===== src/rtl/uart_pkg.sv =====
// ----------------------------------------------------------------------------
// uart_pkg
// Shared definitions for the UART transmit scheduler.
//   sched_state_t   : scheduler FSM encoding (3 bits)
//   UART_OVERSAMPLE : transmitter clocks per bit
//   UART_FRAME_CLKS : clocks per 10-bit frame at UART_OVERSAMPLE
// ----------------------------------------------------------------------------
package uart_pkg;

    typedef enum logic [2:0] {
        IDLE      = 3'd0,
        LOAD      = 3'd1,
        WAIT_BUSY = 3'd2,
        WAIT_DONE = 3'd3,
        HOLD      = 3'd4,
        RECOVER   = 3'd5
    } sched_state_t;

    localparam int UART_OVERSAMPLE = 16;
    localparam int UART_FRAME_CLKS = 10 * UART_OVERSAMPLE;

endpackage : uart_pkg


===== src/rtl/uart_rr_pick.sv =====
// ----------------------------------------------------------------------------
// uart_rr_pick
// Combinational round-robin selector. Returns the first set bit of req,
// searching upward from ptr+1 and wrapping around.
//   req  [NUM_REQ] in  : candidate requests
//   ptr  [PTR_W]   in  : index of the most recently served requester
//   pick [NUM_REQ] out : one-hot winner, zero when req is zero
//   any            out : at least one request is present
// ----------------------------------------------------------------------------
module uart_rr_pick #(
    parameter int NUM_REQ = 4,
    localparam int PTR_W  = (NUM_REQ > 1) ? $clog2(NUM_REQ) : 1
) (
    input  logic [NUM_REQ-1:0] req,
    input  logic [PTR_W-1:0]   ptr,
    output logic [NUM_REQ-1:0] pick,
    output logic               any
);

    logic [2*NUM_REQ-1:0] req_dbl;
    logic [2*NUM_REQ-1:0] req_rot_full;
    logic [2*NUM_REQ-1:0] oh_dbl;
    logic [NUM_REQ-1:0]   req_rot;
    logic [NUM_REQ-1:0]   rot_oh;

    // Rotate so that requester ptr+1 sits at bit 0, isolate the lowest set
    // bit, then rotate the one-hot back. The doubled vector makes the
    // wrap-around a plain shift.
    // NOTE: every signal written here gets a value on every path, so no latch is inferred.
    always_comb begin
        req_dbl      = {req, req};
        req_rot_full = req_dbl >> (int'(ptr) + 1);
        req_rot      = req_rot_full[NUM_REQ-1:0];
        rot_oh       = req_rot & (~req_rot + NUM_REQ'(1));
        oh_dbl       = {rot_oh, rot_oh} << (int'(ptr) + 1);
        pick         = oh_dbl[2*NUM_REQ-1:NUM_REQ];
        any          = |req;
    end

endmodule : uart_rr_pick


===== src/rtl/uart_tx_sched.sv =====
// ----------------------------------------------------------------------------
// uart_tx_sched
// Round-robin scheduler sharing one uart_tx between NUM_REQ byte requesters.
// A granted requester keeps the line until it sends a byte flagged last, so
// packets stay contiguous. A watchdog recovers a transmitter that never
// completes and releases an owner that stops supplying bytes mid-packet.
//
//   tx_clk, tx_rst_n         : clock (shared with uart_tx), async active-low reset
//   req_valid/req_last [N]   : per-requester byte offer and end-of-packet flag
//   req_data [8N]            : byte i is req_data[8i+7:8i]
//   req_ready [N]            : byte i accepted on this edge if req_valid[i]
//   grant [N]                : one-hot current owner, zero when unowned
//   uart_en/start/data       : to uart_tx tx_en / tx_start / tx_in
//   uart_busy/done           : from uart_tx tx_busy / tx_done (pulse)
//   err_timeout              : pulse when the transmitter watchdog fires
// ----------------------------------------------------------------------------
module uart_tx_sched
    import uart_pkg::*;
#(
    parameter int NUM_REQ        = 4,
    parameter int TIMEOUT_CYCLES = 255
) (
    input  logic                 tx_clk,
    input  logic                 tx_rst_n,
    input  logic [NUM_REQ-1:0]   req_valid,
    input  logic [8*NUM_REQ-1:0] req_data,
    input  logic [NUM_REQ-1:0]   req_last,
    output logic [NUM_REQ-1:0]   req_ready,
    output logic [NUM_REQ-1:0]   grant,
    output logic                 uart_en,
    output logic                 uart_start,
    output logic [7:0]           uart_data,
    input  logic                 uart_busy,
    input  logic                 uart_done,
    output logic                 err_timeout
);

    localparam int PTR_W = (NUM_REQ > 1) ? $clog2(NUM_REQ) : 1;
    localparam int WD_W  = $clog2(TIMEOUT_CYCLES + 1);

    localparam logic [PTR_W-1:0] PTR_RST = PTR_W'(NUM_REQ - 1);
    localparam logic [WD_W-1:0]  WD_MAX  = WD_W'(TIMEOUT_CYCLES);

    sched_state_t         state_q, state_d;
    logic [NUM_REQ-1:0]   grant_q, grant_d;
    logic [PTR_W-1:0]     ptr_q, ptr_d;
    logic [WD_W-1:0]      wdog_q, wdog_d;
    logic                 last_q, last_d;
    logic [7:0]           data_q, data_d;
    logic                 start_q, start_d;
    logic                 en_q, en_d;
    logic                 err_q, err_d;

    logic [NUM_REQ-1:0]   pick;
    logic                 any_req;
    logic [PTR_W-1:0]     owner_idx;
    logic [7:0]           owner_data;
    logic                 owner_last;
    logic                 owner_valid;
    logic                 wdog_exp;
    logic [WD_W-1:0]      wdog_inc;

    uart_rr_pick #(
        .NUM_REQ (NUM_REQ)
    ) u_pick (
        .req  (req_valid),
        .ptr  (ptr_q),
        .pick (pick),
        .any  (any_req)
    );

    // Owner's lane of the request bus, selected by the one-hot grant.
    always_comb begin
        owner_idx  = '0;
        owner_data = '0;
        owner_last = 1'b0;
        for (int i = 0; i < NUM_REQ; i++) begin
            if (grant_q[i]) begin
                owner_idx  = PTR_W'(i);
                owner_data = req_data[8*i +: 8];
                owner_last = req_last[i];
            end
        end
    end

    assign owner_valid = |(req_valid & grant_q);
    assign wdog_exp    = (wdog_q == WD_MAX);
    assign wdog_inc    = wdog_exp ? wdog_q : wdog_q + WD_W'(1);

    always_comb begin
        state_d = state_q;
        grant_d = grant_q;
        ptr_d   = ptr_q;
        wdog_d  = wdog_q;
        last_d  = last_q;
        data_d  = data_q;
        start_d = start_q;
        en_d    = 1'b1;
        err_d   = 1'b0;

        unique case (state_q)
            IDLE: begin
                if (any_req) begin
                    grant_d = pick;
                    state_d = LOAD;
                end
            end

            LOAD: begin
                if (owner_valid) begin
                    data_d  = owner_data;
                    last_d  = owner_last;
                    start_d = 1'b1;
                    wdog_d  = '0;
                    state_d = WAIT_BUSY;
                end else begin
                    state_d = HOLD;
                end
            end

            // uart_start stays high until the transmitter reports busy; this
            // also absorbs the transmitter's post-frame reset cycle.
            WAIT_BUSY: begin
                wdog_d = wdog_inc;
                if (uart_busy) begin
                    start_d = 1'b0;
                    state_d = WAIT_DONE;
                end else if (wdog_exp) begin
                    en_d    = 1'b0;
                    start_d = 1'b0;
                    err_d   = 1'b1;
                    grant_d = '0;
                    ptr_d   = owner_idx;
                    state_d = RECOVER;
                end
            end

            // uart_done is checked before expiry so a completion on the
            // expiry edge is never reported as an error.
            WAIT_DONE: begin
                wdog_d = wdog_inc;
                if (uart_done) begin
                    if (last_q) begin
                        grant_d = '0;
                        ptr_d   = owner_idx;
                        state_d = IDLE;
                    end else begin
                        wdog_d  = '0;
                        state_d = HOLD;
                    end
                end else if (wdog_exp) begin
                    en_d    = 1'b0;
                    start_d = 1'b0;
                    err_d   = 1'b1;
                    grant_d = '0;
                    ptr_d   = owner_idx;
                    state_d = RECOVER;
                end
            end

            // Mid-packet: keep the line for the owner, but give it up quietly
            // if the owner goes silent for too long.
            HOLD: begin
                wdog_d = wdog_inc;
                if (owner_valid) begin
                    state_d = LOAD;
                end else if (wdog_exp) begin
                    grant_d = '0;
                    ptr_d   = owner_idx;
                    state_d = IDLE;
                end
            end

            // Grant and pointer were already updated on entry; the registered
            // uart_en=0 / err_timeout=1 are visible for exactly this cycle.
            RECOVER: begin
                state_d = IDLE;
            end

            default: begin
                grant_d = '0;
                start_d = 1'b0;
                state_d = IDLE;
            end
        endcase
    end

    // NOTE: sequential state uses non-blocking assignments so every register samples pre-edge values.
    always_ff @(posedge tx_clk or negedge tx_rst_n) begin
        if (!tx_rst_n) begin
            state_q <= IDLE;
            grant_q <= '0;
            ptr_q   <= PTR_RST;
            wdog_q  <= '0;
            last_q  <= 1'b0;
            data_q  <= '0;
            start_q <= 1'b0;
            en_q    <= 1'b0;
            err_q   <= 1'b0;
        end else begin
            state_q <= state_d;
            grant_q <= grant_d;
            ptr_q   <= ptr_d;
            wdog_q  <= wdog_d;
            last_q  <= last_d;
            data_q  <= data_d;
            start_q <= start_d;
            en_q    <= en_d;
            err_q   <= err_d;
        end
    end

    assign req_ready   = grant_q & {NUM_REQ{state_q == LOAD}};
    assign grant       = grant_q;
    assign uart_en     = en_q;
    assign uart_start  = start_q;
    assign uart_data   = data_q;
    assign err_timeout = err_q;

endmodule : uart_tx_sched

===== config.mk =====
export PLATFORM = asap7
export DESIGN_NAME = uart_tx_sched
export DESIGN_NICKNAME = d
export VERILOG_FILES = /design/src/rtl/uart_pkg.sv /design/src/rtl/uart_rr_pick.sv /design/src/rtl/uart_tx_sched.sv
export SDC_FILE = /design/constraint.sdc
export NUM_CORES = 1
export LEC_CHECK = 0
export BUFFER_PORTS_ARGS = -buffer_cell BUFx2_ASAP7_75t_R
export CORE_AREA = 1.2 1.2 9.4 9.6
export CORNER = BC
export CTS_BUF_LIST = BUFx8_ASAP7_75t_R
export DETAILED_ROUTE_END_ITERATION = 6
export DIE_AREA = 0 0 10.6 10.8
export HOLD_SLACK_MARGIN = 10.0
export PLACE_DENSITY = 0.7
export RECOVER_POWER = 100
export SYNTH_ARGS = -nofsm -noshare
export SYNTH_HDL_FRONTEND = slang
export SYNTH_SLANG_ARGS = --single-unit
export TNS_END_PERCENT = 50

===== constraint.sdc =====
# times in ps, capacitances in fF
create_clock -name tx_clk -period 260 [get_ports tx_clk]
set_input_delay 26 -clock tx_clk [delete_from_list [all_inputs] [get_ports tx_clk]]
set_output_delay 26 -clock tx_clk [all_outputs]
set_load 2 [all_outputs]

==> summary.txt, run 1 <==
MaxCap Viol Count - 0
Input/output buffers - 62
Setup bufs post-CTS - 0
Largest net degree at the start of global routing - 30
Post-synthesis cell type count - 32
CORE AREA - 66.05 um2
Type of origin of the critical path - flop
Total GRT Usage - 7.699%
Post-DP HPWL - 553.9 um
Status - complete, no violations
Fmax - 4314 MHz
Flop2flop setup slack - 28 ps
Type of destination of the critical path - flop
CTS tree - done
Slew margin rel. - 67.07%
Worst-Margin Slew - 105.4 ps
Clock Path Buffers - 2
Diodes inserted - 0
Die Wd - 10.60 um
Mean area per synthesized cell - 0.1363 um2
Cts bufs inserted - 5
Area contributors post-synth - DFFASRHQNx1, AO221x1, OA21x2
Hold Fails Final Rpt - 0
Initial Util - 44.15%
Reg2reg path depth - 5
Largest area contributor in the netlist - DFFASRHQNx1
Post-synth design cell area - 29.16 um2
Post-synth top area share - 37.70%
Hold_buf cts - 1
Clock Latency Late Sink - 35 ps
Crit path max fanout - 9
Crit path time final - 231.8 ps
DIE HEIGHT - 10.80 um
Drt drc - 0
First DRT Iteration DRCs - 83
Site Rows - 30
Req. time, crit path - 282 ps
WL/cell - 1.937 um
Crit Path Category - flop to flop
ANT nets after route - 0
Leading register cell type out of synthesis - DFFASRHQNx1
Worst Clk Skew - 1.982 ps
Htree depth - 2
Reg clk slew, reported paths - 11 ps
Post-CTS sizing - 0
Global-route wire length before repair - 1136 um
Yosys warns - 1
Pre-antenna DRT Iters - 4
# IOs - 63
Final Max Slew Viols - 0
Total power - 1114 uW
Worst IR Drop VDD - 6.994 mV
Flops & latches, synth - 29
Area Growth Syn to Fin - 28.30%
PD cells - 29770 nW/um2
RSZ-0062 raised after global routing - no
Vias in the first global route - 2351
Die area - 114.5 um2
Via count - 2576
Seq/Total Area, Yosys - 37.70%
Share of cells above drive strength 1 - 40.52%
RR Startpoint - state_q[0]$_DFFE_PN0P_
Setup TNS - 0 ps
Post-synthesis async set-or-reset flop share - 100.0%
Leak - 0.01861 uW
CTS Sinks - 29
Nets - 349
Residual overflow from global routing - 0
Cells after Synth - 214
Final worst-path cycle share - 89.15%
Worst R2R End - wdog_q[6]$_DFFE_PN0P_
Final setup fails - 0
Hold Crit Class - input pin to asynchronous set/reset pin
Total routed wirelength - 709 um
Clock Root Buffer - BUFx8
Vias/cell - 7.038
Post-Route Utilization - 56.64%
Filler cells - 389
RD Place Congestion - 0.5479
Crit path DAT - 254 ps
==> metrics by stage <==
| stage | worst slack (ps) | instance area [um2] | std cells | hold WS (ps) |
|---|---|---|---|---|
| 4_1_cts | 44.71 | 37.47 | 366 | 14.55 |
| 5_1_grt | 22.52 | 37.41 | 366 | 15.32 |
| 3_3_place_gp | 49.74 | 36.11 | 357 | 43.19 |
| 2_1_floorplan | 66.35 | 30.38 | 242 | 0.2083 |
| 6_report | 28.20 | 37.41 | 366 | 15.65 |
| 3_5_place_dp | 45.59 | 36.11 | 357 | 43.04 |
==> worst max-delay path, cell delays in order (launching register included) <==
cell	delay, ps
DFFASRHQNx1	62
INVx1	25
AND3x1	38
AND3x1	48
OR2x2	26
OA211x2	19
==> cells by family (layout without fill, tap and decap cells) <==
family,Yosys count,count (layout),synth area share (%)
AOI/OAI and AO/OA,79,79,33.60
and+or+nand+nor,66,66,21.00
buffers and inverters,38,102,7.000
DFF,29,29,37.70
other,1,29,0.1500
xor gates and xnor gates,1,1,0.5500
==> state kept, by name, summed over array words and instances, names as in the netlist <==
name and flops:
wdog_q 8, ptr_q 2, uart_en 1, grant 4, uart_data 8, state_q 3
last_q 1, uart_start 1, err_timeout 1
==> cell usage in the layout (no fill, tap or decap) <==
cell type	count
AO21x1	8
AND2x2	8
OA22x2	4
XNOR2x2	1
OR4x1	6
AOI221x1	1
INVx2	1
OR5x1	3
AND4x2	1
AOI22x1	4
BUFx3	1
OA21x2	15
OAI22x1	3
AO221x1	20
TIEHIx1	29
OR2x2	13
AOI21x1	2
AO22x1	3
DFFASRHQNx1	29
BUFx2	65
NOR3x1	1
AND4x1	4
AO32x1	5
BUFx8	7
OR3x1	11
INVx1	28
NAND2x1	8
NOR2x1	8
OA211x2	8
OAI21x1	6
AND3x1	3
==> cell type report <==
class	count	area, um2	area share [%]
well taps	60	1.750	4.677
inverters	28	1.225	3.274
tie cells	29	1.268	3.390
flip-flops and latches	29	10.99	29.38
repair buffers	66	4.826	12.90
multi-input cells	146	16.07	42.95
clock inverters	1	0.05832	0.1559
clock buffers	7	1.225	3.274
==> power breakdown <==
part	total (uW)	internal [uW]	switching, uW
logic	629	309	320
clock network	185	122	62.6
registers	300	242	58.1
==> per-layer routing <==
metal / track usage (%) / vias to the layer above / wire length [um]
M6: 0 / 0 / 0
M7: 0 / - / 0
M3: 14.60 / 205 / 318
M2: 18.68 / 1379 / 264
M5: 2.285 / 0 / 42
M1: - / 954 / -
M4: 1.984 / 38 / 82
==> cells in the mapped netlist, types with 5 or more instances <==
cell type     n
DFFASRHQNx1  29
INVx1        27
AO221x1      20
OA21x2       15
OR2x2        13
OR3x1        11
AND2x2        8
AO21x1        8
NAND2x1       8
NOR2x1        8
OA211x2       8
BUFx2         7
OAI21x1       6
OR4x1         6
AO32x1        5
==> worst max-delay path by stage <==
stage,end,depth (start not counted),startpoint
2_1_floorplan,ptr_q[1]$_DFFE_PN1P_,5,wdog_q[0]$_DFFE_PN0P_
3_3_place_gp,wdog_q[6]$_DFFE_PN0P_,5,state_q[0]$_DFFE_PN0P_
3_5_place_dp,wdog_q[6]$_DFFE_PN0P_,5,state_q[0]$_DFFE_PN0P_
4_1_cts,wdog_q[6]$_DFFE_PN0P_,5,state_q[0]$_DFFE_PN0P_
5_1_grt,wdog_q[6]$_DFFE_PN0P_,5,state_q[0]$_DFFE_PN0P_
6_report,wdog_q[6]$_DFFE_PN0P_,5,state_q[0]$_DFFE_PN0P_
(Power assumes the default switching activity.)
==> run 2: changes to the inputs <==
==> constraint.sdc (replaced) <==
# times in ps, capacitances in fF
create_clock -name tx_clk -period 260 [get_ports tx_clk]
set_input_delay 13 -clock tx_clk [delete_from_list [all_inputs] [get_ports tx_clk]]
set_output_delay 13 -clock tx_clk [all_outputs]
set_load 2 [all_outputs]
==> run 2 against run 1 <==
Net effect:
- worst hold slack got worse by 4.8 ps
- fmax barely moved
- sequential cell count did not move
- wire length rose by 3.9%
- total power rose by 0.85%
- final area rose by 3.7%
==> summary.txt, run 2 (same netlist as run 1, synthesis figures left out) <==
Type of origin of the critical path - flop
CORE AREA - 66.05 um2 (unchanged)
Area Growth Syn to Fin - 33.05%
Worst path depth - 5 (unchanged)
P_int - 680.2 uW (+1.1%)
Worst R2R End - wdog_q[6]$_DFFE_PN0P_
Die Wd - 10.60 um (unchanged)
RSZ-0062 raised after global routing - no
Htree depth - 2 (unchanged)
Seq pwr share - 26.7% (-0.3 points)
Input/output buffers - 62 (unchanged)
Hold Crit Class - input pin to flop
Cts bufs inserted - 5 (unchanged)
Crit path DAT - 254 ps (about the same)
CTS Sinks - 29 (unchanged)
Die area - 114.5 um2 (unchanged)
CTS tree - done
# IOs - 63 (unchanged)
Setup TNS - 0 ps (unchanged)
CP Launch Point - state_q[0]$_DFFE_PN0P_
WL/cell - 1.914 um (-1.2%)
Final setup fails - 0 (unchanged)
Status - complete, no violations
Clk pwr share - 16.5% (about the same)
Post-CTS sizing - 0 (unchanged)
Clock Root Buffer - BUFx8
Min Hold Slack - 10.81 ps (-4.839 ps)
Crit Path Category - flop to flop
Nets - 368 (+5.4%)
Final worst-path cycle share - 89.11% (about the same)
Initial Util - 44.15% (unchanged)
Switch Pwr - 442.8 uW (+0.53%)
Worst path most repeated cell - AND3x1
RD Place Congestion - 0.5479 (unchanged)
Via count - 2674 (+3.8%)
Worst IR Drop VDD - 6.971 mV (-0.33%)
Most frequent cells in the layout - BUFx2, DFFASRHQNx1, TIEHIx1
First DRT Iteration DRCs - 112 (+35%)
Post-DP HPWL - 553.9 um (unchanged)
RR Startpoint - state_q[0]$_DFFE_PN0P_
Req. time, crit path - 282 ps (about the same)
MaxCap Viol Count - 0 (unchanged)
Crit-path cells - INVx1, AND3x1, AND3x1, OR2x2, OA211x2
Most common cell after layout, fill and taps aside - BUFx2
Hold Fails Final Rpt - 0 (unchanged)
CP endpoint - wdog_q[6]$_DFFE_PN0P_
Share of cells above drive strength 1 - 44.00% (+3.5 points)
Clock Latency Late Sink - 35 ps (about the same)
Clock Path Buffers - 2 (unchanged)
Slowest-stage cell, CP - DFFASRHQNx1
Hold_buf cts - 20 (+19)
Total GRT Usage - 8.008% (+0.31 points)
Crit path time final - 231.7 ps (-0.1231 ps)
Setup bufs post-CTS - 0 (unchanged)
Worst-Margin Slew - 93.64 ps (-11.74 ps)
Diodes inserted - 0 (unchanged)
DIE HEIGHT - 10.80 um (unchanged)
Site Rows - 30 (unchanged)
Slew margin rel. - 70.74% (+3.7 points)
Worst Clk Skew - 1.880 ps (-0.1017 ps)
Flop2flop setup slack - 28 ps (about the same)
Global-route wire length before repair - 1181 um (+4.0%)
Pre-antenna DRT Iters - 4 (unchanged)
Fmax - 4316 MHz (about the same)
Vias in the first global route - 2449 (+4.2%)
Total power - 1123 uW (+0.85%)
Total routed wirelength - 737 um (+3.9%)
WL M2 - 263 um (-0.38%)
Reg clk slew, reported paths - 10 ps (about the same)
Final Max Slew Viols - 0 (unchanged)
Sw Ratio - 39.43% (-0.12 points)
HP Start - req_valid[0]
DR WL M4 - 93 um (+13%)
Leak - 0.01947 uW (+4.6%)
Register area - 10.99 um2 (unchanged)
Type of destination of the critical path - flop
Largest net degree at the start of global routing - 28 (-6.7%)
CP max stage delay - 62 ps (about the same)
Area of the multi-input gates - 16.07 um2 (unchanged)
Delay-heaviest family, CP - simple AND/OR/NAND/NOR gates
ANT nets after route - 0 (unchanged)
Filler cells - 381 (-2.1%)
M3 routed WL - 336 um (+5.7%)
Drt drc - 0 (unchanged)
Crit path max fanout - 9 (unchanged)
Buf+Inv Stages, Crit Path - 1 (unchanged)
Reg2reg path depth - 5 (unchanged)
Vias/cell - 6.945 (-1.3%)
Residual overflow from global routing - 0 (unchanged)
Hold Path Stages - 3
PD cells - 28950 nW/um2 (-2.8%)
Logic pwr share - 56.9% (+0.5 points)
-- run 2: cell types whose count changed in the layout (fill, tap and decap cells not counted) --
cell and delta:
BUFx2 +19
-- run 2: routing by layer --
layer  GRT usage (%)  share of wire (%)
M7                 0                  0
M6                 0                  0
M5             2.360                5.8
M4             1.984                 13
M3             15.41                 46
M2             19.26                 36
-- run 2: worst min-delay path, cell delays in order --
cell and delay, ps:
BUFx2 17, OAI22x1 9, AO32x1 18
-- run 2: final cells by class --
cell class	count	area share (%)
Multi-Input combinational cell	146	41.41
Sequential cell	29	28.34
Timing Repair Buffer	85	16.01
Tap cell	60	4.510
Tie cell	29	3.269
Clock buffer	7	3.157
Inverter	28	3.157
Clock inverter	1	0.1503
-- run 2: per-stage QoR --
stage	worst slack (ps)	std cells	instance area [um2]	util, %
after floorplan	66.35	242	30.38	-
after global placement	49.74	357	36.11	54.68
after detailed placement	45.59	357	36.11	54.68
after CTS	41.88	385	38.86	58.83
after global routing	22.52	385	38.80	58.74
final	28.33	385	38.80	58.74
-- run 2: power by group through the flow --
stage / registers, uW / logic (uW) / clock network (uW)
after CTS: 300 / 642 / 187
after floorplan: 285 / 546 / 0
after global routing: 305 / 669 / 192
final: 300 / 639 / 185
after detailed placement: 303 / 630 / 0
after global placement: 302 / 627 / 0
-- run 2: worst min path at each step --
stage                                to  slack, ps
2_1_floorplan      ptr_q[0]$_DFFE_PN1P_        -13
3_3_place_gp   uart_data[2]$_DFFE_PN0P_         31
3_5_place_dp   uart_data[2]$_DFFE_PN0P_         32
4_1_cts            grant[1]$_DFFE_PN0P_         10
5_1_grt            grant[1]$_DFFE_PN0P_         12
6_report           grant[1]$_DFFE_PN0P_         11
==> run 3: changes to the inputs <==
- CORE_AREA: 1.2 1.2 9.4 9.6 -> 1.2 1.2 8.6 8.8
- DIE_AREA: 0 0 10.6 10.8 -> 0 0 9.8 10
- PLACE_DENSITY: 0.7 -> 0.82
==> run 3 against run 2 <==
Net effect:
- global-route usage up 1.3 points
- non-clock buffer count up 1
- total power up 0.54%
- highest routed layer unchanged
- largest power group unchanged
- sequential share of layout area up 0.075 points
- die area down 14%
==> summary.txt, run 3 (same netlist as run 1, synthesis figures left out) <==
Worst-Margin Slew - 92.17 ps (-1.470 ps)
Delay-heaviest family, CP - simple AND/OR/NAND/NOR gates
Via count - 2779 (+3.9%)
Worst Clk Skew - 1.716 ps (-0.1639 ps)
Buf+Inv Stages, Crit Path - 1 (unchanged)
PD cells - 29180 nW/um2 (+0.81%)
ANT nets after route - 0 (unchanged)
Htree depth - 2 (unchanged)
Total GRT Usage - 9.259% (+1.3 points)
Clock Path Buffers - 2 (unchanged)
# IOs - 63 (unchanged)
Crit path max fanout - 9 (unchanged)
Crit-path cells - INVx1, AND3x1, AND3x1, OR2x2, OA211x2
Slew margin rel. - 71.20% (+0.46 points)
WL/cell - 1.958 um (+2.3%)
Leak - 0.01952 uW (+0.26%)
Status - complete, no violations
Min Hold Slack - 15.70 ps (+4.893 ps)
DR top layer - M5
Setup TNS - 0 ps (unchanged)
Largest net degree at the start of global routing - 28 (unchanged)
M3 routed WL - 357 um (+6.3%)
Worst IR Drop VDD - 6.337 mV (-9.1%)
Reg clk slew, reported paths - 11 ps (about the same)
Global-route wire length before repair - 1171 um (-0.85%)
First DRT Iteration DRCs - 76 (-32%)
Post-CTS sizing - 0 (unchanged)
Die area - 98.00 um2 (-14%)
Worst path most repeated cell - AND3x1
MaxCap Viol Count - 0 (unchanged)
Vias in the first global route - 2415 (-1.4%)
Type of destination of the critical path - flop
Clock Root Buffer - BUFx8
Diodes inserted - 0 (unchanged)
Area Growth Syn to Fin - 32.70%
Share of cells above drive strength 1 - 44.17% (+0.17 points)
CP max stage delay - 61 ps (about the same)
RD Place Congestion - 0.5294 (-3.4%)
Site Rows - 27 (-10%)
DIE HEIGHT - 10 um (-7.4%)
Total power - 1129 uW (+0.54%)
Req. time, crit path - 282 ps (about the same)
Fmax - 4323 MHz (+0.16%)
Vias/cell - 7.313 (+5.3%)
Hold Fails Final Rpt - 0 (unchanged)
Initial Util - 54.47% (+10 points)
Crit path time final - 231.3 ps (-0.3717 ps)
Final worst-path cycle share - 88.96% (-0.14 points)
DR WL M4 - 92 um (-1.1%)
Final Max Slew Viols - 0 (unchanged)
CTS Sinks - 29 (unchanged)
Clock Latency Late Sink - 36 ps (about the same)
Slowest-stage cell, CP - DFFASRHQNx1
Filler cells - 267 (-30%)
Input/output buffers - 62 (unchanged)
Drt drc - 0 (unchanged)
Die Wd - 9.800 um (-7.5%)
RSZ-0062 raised after global routing - no
Hold Crit Class - input pin to flop
Most frequent cells in the layout - BUFx2, DFFASRHQNx1, TIEHIx1
Cts bufs inserted - 5 (unchanged)
CTS tree - done
Type of origin of the critical path - flop
Crit Path Category - flop to flop
Most common cell after layout, fill and taps aside - BUFx2
Nets - 369 (+0.27%)
Fin area - 38.70 um2 (-0.26%)
Total routed wirelength - 744 um (+0.95%)
Post-DP HPWL - 539.2 um (-2.7%)
Pre-antenna DRT Iters - 4 (unchanged)
Crit path DAT - 253 ps (about the same)
WL M2 - 247 um (-6.1%)
Final setup fails - 0 (unchanged)
Dpl cell area - 35.94 um2 (-0.48%)
Residual overflow from global routing - 0 (unchanged)
CORE AREA - 53.54 um2 (-19%)
-- run 3: repair_timing --
action / 4_1_cts / 5_1_grt
setup endpoints to repair: 0 / 0
hold buffers: 21 / 0
endpoints found under the hold margin: 42 / 0
setup buffers: 0 / 0
-- run 3: where the power goes --
group	internal [uW]	switching [uW]
combinational	319	325
sequential	242	57.4
clock	122	64.4
-- run 3: worst paths after layout --
check / from / endpoint / slack [ps] / cells past startpoint
worst min register to register: wdog_q[7]$_DFFE_PN0P_ / wdog_q[7]$_DFFE_PN0P_ / 44 / 1
worst max register to register: state_q[0]$_DFFE_PN0P_ / wdog_q[6]$_DFFE_PN0P_ / 29 / 5
max in group asynchronous: tx_rst_n / wdog_q[2]$_DFFE_PN0P_ / 201 / 5
worst min-delay path: uart_done / err_timeout$_DFF_PN0_ / 16 / 4
worst max-delay path: state_q[0]$_DFFE_PN0P_ / wdog_q[6]$_DFFE_PN0P_ / 29 / 5
min in group asynchronous: tx_rst_n / ptr_q[1]$_DFFE_PN1P_ / 22 / 5
-- run 3: worst reg2reg max path: stages, from the launching register on --
cell and delay (ps):
DFFASRHQNx1 61, INVx1 24, AND3x1 38, AND3x1 48, OR2x2 27, OA211x2 19
-- run 3: per-layer routing --
layer / track usage (%) / up-vias
M7: 0 / -
M6: 0 / 0
M5: 3.638 / 0
M4: 2.247 / 50
M3: 18.18 / 267
M2: 21.00 / 1468
M1: - / 994
-- run 3: cell type report --
type	count	area, um2	share of cell area [%]
Tap cell	54	1.575	4.069
Timing Repair Buffer	86	6.284	16.24
Tie cell	29	1.268	3.278
Clock buffer	7	1.225	3.165
Sequential cell	29	10.99	28.41
Clock inverter	1	0.05832	0.1507
Inverter	28	1.225	3.165
Multi-Input combinational cell	146	16.07	41.52
-- run 3: through the flow --
stage                     setup slack, ps  utilization [%]  std cells
final                               28.70            72.28        380
after detailed placement            46.47            67.13        351
after global routing                23.06            72.28        380
after global placement              49.88            67.13        351
after CTS                           42.51            72.39        380
after floorplan                     66.35                -        242
